[src/rtl/port_merge_arb.sv]
// Four-port FIFO merge with round-robin arbitration onto one valid/ready stream.
// Define PORT_MERGE_STATS_EN to add the beat_count / drop_count statistics outputs.
module port_merge_arb #(
  parameter int unsigned DEPTH  = 4,
  parameter int unsigned DATA_W = 8
) (
  input  logic              clk,
  input  logic              reset_n,
  input  logic [DATA_W-1:0] i0_data,
  input  logic [DATA_W-1:0] i1_data,
  input  logic [DATA_W-1:0] i2_data,
  input  logic [DATA_W-1:0] i3_data,
  input  logic              i0_valid,
  input  logic              i1_valid,
  input  logic              i2_valid,
  input  logic              i3_valid,
  output logic [DATA_W-1:0] out_data,
  output logic [1:0]        out_src,
  output logic              out_valid,
  input  logic              out_ready,
  output logic [3:0]        overflow,
  input  logic              clr_ovf
`ifdef PORT_MERGE_STATS_EN
  ,
  output logic [15:0]       beat_count,
  output logic [15:0]       drop_count
`endif
);

  localparam int unsigned AW = $clog2(DEPTH);
  localparam int unsigned CW = AW + 1;

  logic [DATA_W-1:0] in_data [4];
  logic [3:0]        in_valid;

  logic [DATA_W-1:0] mem_q [4][DEPTH];
  logic [DATA_W-1:0] mem_d [4][DEPTH];
  logic [AW-1:0]     wptr_q [4];
  logic [AW-1:0]     wptr_d [4];
  logic [AW-1:0]     rptr_q [4];
  logic [AW-1:0]     rptr_d [4];
  logic [CW-1:0]     cnt_q [4];
  logic [CW-1:0]     cnt_d [4];

  logic [3:0]        nonempty, full, push, pop, drop;
  logic [1:0]        last_grant_q, last_grant_d;
  logic [1:0]        gnt_idx, cand;
  logic              gnt_found, load;

  logic [DATA_W-1:0] out_data_q, out_data_d;
  logic [1:0]        out_src_q, out_src_d;
  logic              out_valid_q, out_valid_d;
  logic [3:0]        overflow_q, overflow_d;

  always_comb begin
    in_data[0]  = i0_data;
    in_data[1]  = i1_data;
    in_data[2]  = i2_data;
    in_data[3]  = i3_data;
    in_valid    = {i3_valid, i2_valid, i1_valid, i0_valid};
  end

  always_comb begin
    nonempty = '0;
    full     = '0;
    for (int unsigned k = 0; k < 4; k++) begin
      nonempty[k] = (cnt_q[k] != '0);
      full[k]     = (cnt_q[k] == CW'(DEPTH));
    end

    // Search starts one past the last grant; k == 4 wraps back to last_grant itself.
    gnt_found = 1'b0;
    gnt_idx   = '0;
    cand      = '0;
    for (int unsigned k = 1; k <= 4; k++) begin
      cand = 2'(last_grant_q + 2'(k));
      if (!gnt_found && nonempty[cand]) begin
        gnt_found = 1'b1;
        gnt_idx   = cand;
      end
    end

    load         = !out_valid_q || out_ready;
    pop          = '0;
    out_data_d   = out_data_q;
    out_src_d    = out_src_q;
    out_valid_d  = out_valid_q;
    last_grant_d = last_grant_q;
    if (load) begin
      if (gnt_found) begin
        pop[gnt_idx] = 1'b1;
        out_valid_d  = 1'b1;
        out_data_d   = mem_q[gnt_idx][rptr_q[gnt_idx]];
        out_src_d    = gnt_idx;
        last_grant_d = gnt_idx;
      end else begin
        out_valid_d  = 1'b0;
      end
    end

    mem_d  = mem_q;
    wptr_d = wptr_q;
    rptr_d = rptr_q;
    cnt_d  = cnt_q;
    push   = '0;
    drop   = '0;
    for (int unsigned k = 0; k < 4; k++) begin
      // A same-cycle pop frees the slot, so a full FIFO still accepts the push.
      push[k] = in_valid[k] && (!full[k] || pop[k]);
      drop[k] = in_valid[k] && full[k] && !pop[k];
      if (push[k]) begin
        mem_d[k][wptr_q[k]] = in_data[k];
        wptr_d[k]           = wptr_q[k] + AW'(1);
      end
      if (pop[k]) begin
        rptr_d[k] = rptr_q[k] + AW'(1);
      end
      if (push[k] && !pop[k]) begin
        cnt_d[k] = cnt_q[k] + CW'(1);
      end else if (pop[k] && !push[k]) begin
        cnt_d[k] = cnt_q[k] - CW'(1);
      end
    end

    overflow_d = clr_ovf ? drop : (overflow_q | drop);
  end

  always_ff @(posedge clk) begin
    mem_q <= mem_d;
  end

  always_ff @(posedge clk or negedge reset_n) begin
    if (!reset_n) begin
      for (int unsigned k = 0; k < 4; k++) begin
        wptr_q[k] <= '0;
        rptr_q[k] <= '0;
        cnt_q[k]  <= '0;
      end
      last_grant_q <= 2'd3;
      out_data_q   <= '0;
      out_src_q    <= '0;
      out_valid_q  <= 1'b0;
      overflow_q   <= '0;
    end else begin
      wptr_q       <= wptr_d;
      rptr_q       <= rptr_d;
      cnt_q        <= cnt_d;
      last_grant_q <= last_grant_d;
      out_data_q   <= out_data_d;
      out_src_q    <= out_src_d;
      out_valid_q  <= out_valid_d;
      overflow_q   <= overflow_d;
    end
  end

  assign out_data  = out_data_q;
  assign out_src   = out_src_q;
  assign out_valid = out_valid_q;
  assign overflow  = overflow_q;

`ifdef PORT_MERGE_STATS_EN
  logic [15:0] beat_count_q, beat_count_d;
  logic [15:0] drop_count_q, drop_count_d;
  logic [2:0]  ndrops;
  logic [16:0] drop_sum;

  always_comb begin
    ndrops       = 3'(drop[0]) + 3'(drop[1]) + 3'(drop[2]) + 3'(drop[3]);
    beat_count_d = clr_ovf ? '0 : beat_count_q + 16'(out_valid_q && out_ready);
    drop_sum     = {1'b0, (clr_ovf ? 16'h0000 : drop_count_q)} + 17'(ndrops);
    drop_count_d = drop_sum[16] ? 16'hFFFF : drop_sum[15:0];
  end

  always_ff @(posedge clk or negedge reset_n) begin
    if (!reset_n) begin
      beat_count_q <= '0;
      drop_count_q <= '0;
    end else begin
      beat_count_q <= beat_count_d;
      drop_count_q <= drop_count_d;
    end
  end

  assign beat_count = beat_count_q;
  assign drop_count = drop_count_q;
`endif

endmodule

[config.mk]
export PLATFORM = asap7
export DESIGN_NAME = port_merge_arb
export DESIGN_NICKNAME = d
export VERILOG_FILES = /design/src/rtl/port_merge_arb.sv
export SDC_FILE = /design/constraint.sdc
export NUM_CORES = 1
export LEC_CHECK = 0
export ABC_CLOCK_PERIOD_IN_PS = 375
export BUFFER_PORTS_ARGS = -buffer_cell BUFx4_ASAP7_75t_R
export CORE_ASPECT_RATIO = 0.5
export CORE_UTILIZATION = 54
export CORNER = BC
export CTS_CLUSTER_DIAMETER = 10
export CTS_CLUSTER_SIZE = 16
export DETAILED_ROUTE_END_ITERATION = 7
export GPL_TIMING_DRIVEN = 0
export PLACE_DENSITY = 0.74
export SLEW_MARGIN = 15
export SYNTH_ARGS = -nofsm -noshare
export SYNTH_HDL_FRONTEND = slang
export SYNTH_SLANG_ARGS = --single-unit
[constraint.sdc]
# times in ps, capacitances in fF
create_clock -name clk -period 375 [get_ports clk]
set_input_delay 75 -clock clk [delete_from_list [all_inputs] [get_ports clk]]
set_output_delay 75 -clock clk [all_outputs]
set_load 10 [all_outputs]
==> impl_table.tex, run 1 <==
\begin{tabular}{lr}
\hline
Metric & Value \\
\hline
\multicolumn{2}{l}{\textbf{Run status}} \\
Result of the run & completed \\
\multicolumn{2}{l}{\textbf{Routing}} \\
Via density & 8.22 \\
DRT Pass-1 Iters & 4 \\
First-iteration detailed-routing DRC count & 195 \\
Wire length per cell after detailed routing & between 2 and 3 um \\
Total wire length after detailed routing & 2960 um \\
DRT antenna net count & 0 \\
Post-detailed-route DRC marker count & 0 \\
Total vias in the final route & 9,096 \\
\multicolumn{2}{l}{\textbf{CTS}} \\
CTS clk-pin slew, worst paths & 11 ps \\
Number of buffers added to fix hold violations after cts & 0 \\
TritonCTS clock tree & built \\
Clk sinks & around 170 \\
Maximum level of the CTS H-tree & 4 \\
Total CTS buffers & 17 \\
Post-CTS Setup Repair Bufs & 0 \\
Clock insertion delay at the later pin of the skew report & 66 ps \\
Number of resized instances in the post-cts repair step & 0 \\
Clock root buffer & BUFx8\_ASAP7\_75t\_R \\
Clock Tree Buf Depth & 2 \\
\multicolumn{2}{l}{\textbf{Setup path}} \\
Slowest stage cell, crit path & DFFASRHQNx1\_ASAP7\_75t\_R \\
CP Data Arrival Time & 339 ps \\
Critical path endpoint category & flip-flop \\
Highest cell delay on the worst timing path & just over 60 ps \\
Critical path cell sequence & AND3x4, OR3x1, BUFx6f, BUFx4f, BUFx2, OA222x2, OA211x2, AOI221x1, OA31x2 \\
Worst Setup Path Type & flip-flop to flip-flop \\
Critical-path maximum fanout & 10 \\
Worst path required time & $\sim$420 ps \\
Worst setup SP type & flip-flop \\
\multicolumn{2}{l}{\textbf{Cells and area}} \\
Cell area after layout & approximately 150 um\^{}2 \\
Synth-to-layout area growth & 13.9\% \\
Antenna cell count & 0 \\
Fraction of final layout cells sized beyond drive strength 1 & 35.5\% \\
Nets@finish & 1,053 \\
Utilization after layout & 62.6\% \\
\multicolumn{2}{l}{\textbf{Place}} \\
IO buf count & 54 \\
Half-perimeter wire length after placement & about 2300 um \\
Routability-driven placement congestion ratio & 0.683 \\
Cell Area, Placed & 140 um\^{}2 \\
Worst slack at placement & roughly 86 ps \\
\multicolumn{2}{l}{\textbf{STA}} \\
Achievable Freq & 3380 MHz \\
Final-report setup violation count & 0 \\
Tightest Pin Transition & 176 ps \\
Hold Worst Slack & 12.1 ps \\
Tmin final & 296 ps \\
Worst relative slew slack & 44.9\% \\
Hold violation total from the final report & 0 \\
Total negative setup slack & 0 ps \\
RSZ-0062 raised after global routing & false \\
Max-slew violation count & 0 \\
Least setup slack across all paths after layout & 79.4 ps \\
Post-route clock period utilization & between 70\% and 80\% \\
Clock skew & 9.56 ps \\
\multicolumn{2}{l}{\textbf{Synthesis}} \\
Synthesis warning total & 1 \\
Seq/Total Area, Yosys & a little over two fifths \\
Cell variety after synth & between 40 and 50 \\
Flip-flop and latch count after synthesis & 173 \\
Cells after Synth & between 800 and 900 \\
Synthesized area per cell & 0.145 um\^{}2 \\
Post-Syn Area & 130 um\^{}2 \\
\multicolumn{2}{l}{\textbf{Global route}} \\
Largest net degree at the start of global routing & 46 \\
GR Util All Layers & 11.8\% \\
Grt ovf & 0 \\
Via count of the first global-routing pass & 8,033 \\
First-pass GRT wire length & 4440 um \\
\multicolumn{2}{l}{\textbf{Die}} \\
Effective utilization at floorplan & 55.0\% \\
Std-Cell Core Area & approximately 240 um\^{}2 \\
Die height & 13.0 um \\
Number of rows in the core area & 40 \\
Number of top-level pins & 55 \\
Horizontal extent of the die & 23.9 um \\
Die outline area & $\sim$310 um\^{}2 \\
\multicolumn{2}{l}{\textbf{Min path}} \\
Hold WC Path Type & input port to asynchronous set/reset pin \\
\multicolumn{2}{l}{\textbf{Power and ir drop}} \\
Leakage power & 86.5 nW \\
Worst ir drop on vdd & 15,100 uV \\
Total power divided by cell area & 35,400 nW/um\^{}2 \\
\multicolumn{2}{l}{\textbf{Job}} \\
Maximum Capacitance Violations & 0 \\
\hline
\end{tabular}
## worst max-delay path, delay by kind of cell (launching register included)
family / cells / cell delay, ps
AO/OA/AOI/OAI: 4 / 88
AND/OR/NAND/NOR: 2 / 59
buffers and inverters: 3 / 61
flip-flops: 1 / 61
## area by class of cell
cell class	instances	area, um^2
plain buffers	64	6.84
fillers	1177	88.3
multi-input cells	582	65.3
tie cells	45	1.97
inverters	76	3.32
well taps	80	2.33
repair buffers	54	5.51
flip-flops and latches	173	54.4
clock inverters	10	1.88
clock buffers	22	6.40
## registers in the layout, indices dropped and copies added, names as in the netlist, 2 cells and up
register / cells
cnt_q: 12
last_grant_q: 2
mem_q: 128
out_data: 8
out_src: 2
overflow: 4
rptr_q: 8
wptr_q: 8
## power by group
| group | internal [mW] | switching (mW) | total, mW |
|---|---|---|---|
| logic | 1.38 | 1.36 | 2.74 |
| registers | 1.33 | 0.319 | 1.65 |
| clock network | 0.514 | 0.334 | 0.847 |
## cell families (layout without fill, tap and decap cells)
family	count (synthesis)	in the layout	share of synthesized area (%)
other cells	1	45	0.0337
xor+xnor	27	27	3.33
flops	173	173	41.9
simple gates	217	217	15.9
compound gates	338	338	31.0
buf+inv	140	226	7.83
## layer usage
metal | up-vias | wire length, um | track usage [%]
M1 | 3385 | - | -
M2 | 5024 | 1100 | 28.0
M3 | 612 | 1400 | 22.3
M4 | 73 | 406 | 5.38
M5 | 2 | 57 | 2.34
M6 | 0 | 1 | 0
M7 | - | 0 | 0
## metrics by stage
| step | std cells | power [mW] |
|---|---|---|
| 2_1_floorplan | 940 | 3.99 |
| 3_5_place_dp | 1074 | 4.38 |
| 6_report | 1106 | 5.24 |
| 4_1_cts | 1106 | 5.22 |
| 5_1_grt | 1106 | 5.37 |
| 3_3_place_gp | 1074 | 4.35 |
## cells in the mapped netlist, drive strengths merged
cell | n | area [um^2]
OR3 | 33 | 2.89
AOI221 | 16 | 3.27
OA222 | 31 | 5.42
OA22 | 17 | 2.48
INV | 76 | 3.32
NAND2 | 56 | 4.96
BUF | 64 | 6.84
OA21 | 40 | 4.08
DFFASRHQN | 45 | 17.1
DFFHQN | 128 | 37.3
NAND3 | 7 | 1.52
NOR2 | 12 | 1.05
OR5 | 1 | 0.117
OR2 | 4 | 0.350
XOR2 | 2 | 0.321
AO21 | 119 | 10.4
OA31 | 8 | 1.75
AO32 | 7 | 0.816
AOI21 | 69 | 8.05
TIEHI | 1 | 0.0437
XNOR2 | 25 | 4.01
OR4 | 4 | 0.423
AO221 | 5 | 0.729
NOR3 | 3 | 0.481
AND4 | 3 | 0.306
AND2 | 51 | 4.58
OAI22 | 2 | 0.292
OA211 | 23 | 2.68
AO31 | 1 | 0.233
AND3 | 43 | 4.04
## path summary, 6_finish.rpt
path	depth (start not counted)	slack (ps)	end	from
max	9	79	out_data[3]$_DFFE_PN0P_	cnt_q[7]$_DFFE_PN0P_
min	1	12	wptr_q[5]$_DFFE_PN0P_	reset_n
max reg2reg	9	79	out_data[3]$_DFFE_PN0P_	cnt_q[7]$_DFFE_PN0P_
min reg2reg	1	45	out_src[0]$_DFFE_PN0P_	out_src[0]$_DFFE_PN0P_
max in group asynchronous	1	283	last_grant_q[0]$_DFFE_PN1P_	reset_n
min in group clk	2	31	mem_q[38]$_DFFE_PP_	i2_data[6]
## cell usage in the layout, fill, tap and decap left out, drive strengths merged
master | synthesis | final
OA31 | 8 | 8
AND2 | 51 | 51
AND3 | 43 | 43
AO31 | 1 | 1
AO221 | 5 | 5
OA21 | 40 | 40
AO32 | 7 | 7
OR2 | 4 | 4
OR4 | 4 | 4
XNOR2 | 25 | 25
AOI21 | 69 | 69
XOR2 | 2 | 2
OA211 | 23 | 23
CKINVDC | 0 | 4
NOR3 | 3 | 3
OAI22 | 2 | 2
INV | 76 | 82
TIEHI | 1 | 45
OA22 | 17 | 17
OR5 | 1 | 1
AOI221 | 16 | 16
OR3 | 33 | 33
NOR2 | 12 | 12
NAND3 | 7 | 7
NAND2 | 56 | 56
BUF | 64 | 140
AND4 | 3 | 3
DFFASRHQN | 45 | 45
AO21 | 119 | 119
OA222 | 31 | 31
DFFHQN | 128 | 128
No activity file was read; power rests on OpenSTA's default activity.
==> run 2, diff against run 1 <==
--- a/config.mk
+++ b/config.mk
@@ -5,7 +5,7 @@
 export SDC_FILE = /design/constraint.sdc
 export NUM_CORES = 1
 export LEC_CHECK = 0
-export ABC_CLOCK_PERIOD_IN_PS = 375
+export ABC_CLOCK_PERIOD_IN_PS = 240
 export BUFFER_PORTS_ARGS = -buffer_cell BUFx4_ASAP7_75t_R
 export CORE_ASPECT_RATIO = 0.5
 export CORE_UTILIZATION = 54
@@ -14,7 +14,7 @@
 export CTS_CLUSTER_SIZE = 16
 export DETAILED_ROUTE_END_ITERATION = 7
 export GPL_TIMING_DRIVEN = 0
-export PLACE_DENSITY = 0.74
+export PLACE_DENSITY = 0.77
 export SLEW_MARGIN = 15
 export SYNTH_ARGS = -nofsm -noshare
 export SYNTH_HDL_FRONTEND = slang
==> constraint.sdc (replaced) <==
# times in ps, capacitances in fF
create_clock -name clk -period 240 [get_ports clk]
set_input_delay 48 -clock clk [delete_from_list [all_inputs] [get_ports clk]]
set_output_delay 48 -clock clk [all_outputs]
set_load 10 [all_outputs]
==> run 2 against run 1 <==
The flow now finishes with violations (setup timing). Via count increased by 6.4%. Die area did not move. Power rose by 71%. Critical path depth unchanged. Design area increased by 9.2%. Worst hold slack worse by 6.2 ps. Flip-flop and latch count unchanged. Combinational power increased by 80%.
==> impl_table.tex, run 2 (synthesized netlist as in run 1, its figures left out) <==
\begin{tabular}{lr}
\hline
Metric & Value \\
\hline
\multicolumn{2}{l}{\textbf{Run status}} \\
Result of the run & finished, violations left \\
Failing checks & setup timing \\
\multicolumn{2}{l}{\textbf{Setup path}} \\
Worst reg2reg startpoint & last\_grant\_q[0]\$\_DFFE\_PN1P\_ \\
Total buffers and inverters traversed by the critical path & 4 (+1) \\
Worst path required time & 285 ps (-134 ps) \\
Slowest stage cell, crit path & DFFASRHQNx1\_ASAP7\_75t\_R \\
Worst Setup Path Type & flip-flop to flip-flop \\
Critical-path maximum fanout & 10 (unchanged) \\
Critical path endpoint category & flip-flop \\
Highest cell delay on the worst timing path & 39 ps (-22 ps) \\
Worst path most repeated cell & BUFx3\_ASAP7\_75t\_R \\
CP Data Arrival Time & 319 ps (-20 ps) \\
Worst Setup SP & last\_grant\_q[0]\$\_DFFE\_PN1P\_ \\
Critical path cell sequence & BUFx2, INVx1, OR3x1, BUFx3, BUFx3, OA222x2, OA211x2, AOI221x1, OA31x2 \\
Worst setup SP type & flip-flop \\
Kind of cell adding the most delay to the critical path & compound AO/OA/AOI/OAI gates \\
\multicolumn{2}{l}{\textbf{STA}} \\
Least setup slack across all paths after layout & -34.4 ps (-114 ps) \\
Tightest Pin Transition & 126 ps (-50.6 ps) \\
Post-route clock period utilization & 114\% (+35 points) \\
Worst relative slew slack & 60.7\% (+16 points) \\
Final-report setup violation count & 113 (+113) \\
Hold violation total from the final report & 0 (unchanged) \\
Total negative setup slack & -1582 ps (-1582 ps) \\
Clock skew & 6.85 ps (-2.71 ps) \\
Tmin final & 274 ps (-21.2 ps) \\
RSZ-0062 raised after global routing & true \\
Max-slew violation count & 0 (unchanged) \\
Achievable Freq & 3640 MHz (+7.7\%) \\
\multicolumn{2}{l}{\textbf{Routing}} \\
M2 Wirelength & 1100 um (about the same) \\
First-iteration detailed-routing DRC count & 258 (+32\%) \\
Wire length per cell after detailed routing & 2.65 um (-1.1\%) \\
DRT Pass-1 Iters & 4 (unchanged) \\
DRT antenna net count & 0 (unchanged) \\
Total wire length after detailed routing & 3160 um (+6.5\%) \\
Post-detailed-route DRC marker count & 0 (unchanged) \\
M4 wirelength from detailed routing & 447 um (+10\%) \\
Via density & 8.13 (-1.2\%) \\
M3 wire length & 1540 um (+9.8\%) \\
Total vias in the final route & 9,681 (+6.4\%) \\
\multicolumn{2}{l}{\textbf{Cells and area}} \\
Reg with most FFs & mem\_q \\
Fraction of final layout cells sized beyond drive strength 1 & 44.3\% (+8.8 points) \\
Most common cell after layout, fill and taps aside & DFFHQNx1\_ASAP7\_75t\_R \\
Nets@finish & 1,138 (+8.1\%) \\
Most frequent cells in the layout & DFFHQNx1\_ASAP7\_75t\_R (128), AO21x1\_ASAP7\_75t\_R (112), INVx1\_ASAP7\_75t\_R (76), BUFx3\_ASAP7\_75t\_R (69), AOI21x1\_ASAP7\_75t\_R (69) \\
Flip-flop count of the largest register, all copies and words added & 128 (unchanged) \\
Utilization after layout & 68.4\% (+5.8 points) \\
Top flop regs & mem\_q (128), cnt\_q (12) \\
Area of all sequential standard cells & 54.4 um\^{}2 (unchanged) \\
Synth-to-layout area growth & 24.4\% \\
Count of placed standard cells in the final layout, fillers left out & 1,191 (+7.7\%) \\
Antenna cell count & 0 (unchanged) \\
Total area of multi-input combinational cells & 68.2 um\^{}2 (+4.5\%) \\
Count of filler cells inserted in the layout & 1,045 (-11\%) \\
\multicolumn{2}{l}{\textbf{CTS}} \\
Clock Tree Buf Depth & 2 (unchanged) \\
Clk sinks & 173 (unchanged) \\
Total CTS buffers & 17 (unchanged) \\
CTS clk-pin slew, worst paths & 13 ps (+2 ps) \\
TritonCTS clock tree & built \\
Clock root buffer & BUFx8\_ASAP7\_75t\_R \\
Clock insertion delay at the later pin of the skew report & 64 ps (-2 ps) \\
Maximum level of the CTS H-tree & 4 (unchanged) \\
\multicolumn{2}{l}{\textbf{Die}} \\
Die height & 13.0 um (unchanged) \\
Number of rows in the core area & 40 (unchanged) \\
Effective utilization at floorplan & 55.0\% (unchanged) \\
Die outline area & 310 um\^{}2 (unchanged) \\
Horizontal extent of the die & 23.9 um (unchanged) \\
Number of top-level pins & 55 (unchanged) \\
Std-Cell Core Area & 236 um\^{}2 (unchanged) \\
\multicolumn{2}{l}{\textbf{Power and ir drop}} \\
Worst ir drop on vdd & 21,500 uV (+43\%) \\
Total power divided by cell area & 55,300 nW/um\^{}2 (+56\%) \\
Leakage power & 103 nW (+19\%) \\
\multicolumn{2}{l}{\textbf{Global route}} \\
First-pass GRT wire length & 4530 um (+2.1\%) \\
GR Util All Layers & 12.1\% (+0.29 points) \\
Grt ovf & 0 (unchanged) \\
Largest net degree at the start of global routing & 46 (unchanged) \\
Via count of the first global-routing pass & 8,403 (+4.6\%) \\
\multicolumn{2}{l}{\textbf{Place}} \\
Routability-driven placement congestion ratio & 0.663 (-2.9\%) \\
Number of instances in the placed design & 1,074 (unchanged) \\
Half-perimeter wire length after placement & 2250 um (-0.40\%) \\
IO buf count & 54 (unchanged) \\
\multicolumn{2}{l}{\textbf{Job}} \\
Maximum Capacitance Violations & 0 (unchanged) \\
\multicolumn{2}{l}{\textbf{Min path}} \\
HP Start & i1\_data[7] \\
Hold WC Path Type & input port to flip-flop \\
\hline
\end{tabular}
-- run 2: through the flow --
stage | power (mW) | setup slack (ps) | hold slack [ps] | instance area [um^2]
after floorplan | 6.27 | -23.5 | 22.2 | 133
after global placement | 6.82 | -44.2 | 43.4 | 140
after detailed placement | 6.88 | -44.3 | 42.6 | 140
after CTS | 8.61 | -29.7 | 4.79 | 156
after global routing | 9.14 | -36.9 | 4.88 | 162
final | 8.94 | -34.4 | 5.86 | 162
-- run 2: layout make-up --
cell class,count,area share (%)
multi-input combinational,582,42.2
sequential,173,33.7
timing repair buffer,144,9.29
buffer,59,4.57
clock buffer,24,4.43
inverter,76,2.06
tap,80,1.44
tie,45,1.22
clock inverter,8,1.11
-- run 2: worst reg2reg max path: stages, from the launching register on --
cell	delay (ps)
DFFASRHQNx1_ASAP7_75t_R	39
BUFx2_ASAP7_75t_R	23
INVx1_ASAP7_75t_R	16
OR3x1_ASAP7_75t_R	33
BUFx3_ASAP7_75t_R	25
BUFx3_ASAP7_75t_R	30
OA222x2_ASAP7_75t_R	26
OA211x2_ASAP7_75t_R	28
AOI221x1_ASAP7_75t_R	14
OA31x2_ASAP7_75t_R	23
-- run 2: per-layer routing --
| layer | part of all wire (%) | track usage [%] | vias up |
|---|---|---|---|
| M1 | - | - | 3554 |
| M2 | 35 | 28.1 | 5323 |
| M3 | 49 | 23.7 | 719 |
| M4 | 14 | 4.75 | 83 |
| M5 | 2.2 | 2.75 | 2 |
| M6 | 0.095 | 0 | 0 |
| M7 | 0 | 0 | - |
-- run 2: final timing paths --
check | to | slack, ps | cells after the start
min in group asynchronous | wptr_q[5]$_DFFE_PN0P_ | 14 | 3
max in group asynchronous | last_grant_q[1]$_DFFE_PN1P_ | 155 | 3
setup / recovery | out_data[7]$_DFFE_PN0P_ | -34 | 9
setup reg to reg | out_data[7]$_DFFE_PN0P_ | -34 | 9
hold / removal | mem_q[87]$_DFFE_PP_ | 6 | 2
hold reg to reg | out_src[0]$_DFFE_PN0P_ | 44 | 1
-- run 2: repair_timing --
action	4_1_cts	5_1_grt
endpoints found under the setup margin	151	130
pin swaps	52	22
cloned	6	7
setup buffers	46	30
hold buffers	1	1
hold endpoints to repair	2	1
gates resized for setup	52	50
-- run 2: power by group --
group          internal [mW]  switching (mW)  leakage [nW]  total, mW
Combinational           2.62            2.32          70.3       4.93
Sequential              2.08           0.516          24.9       2.59
Clock                  0.888           0.524          7.97       1.41
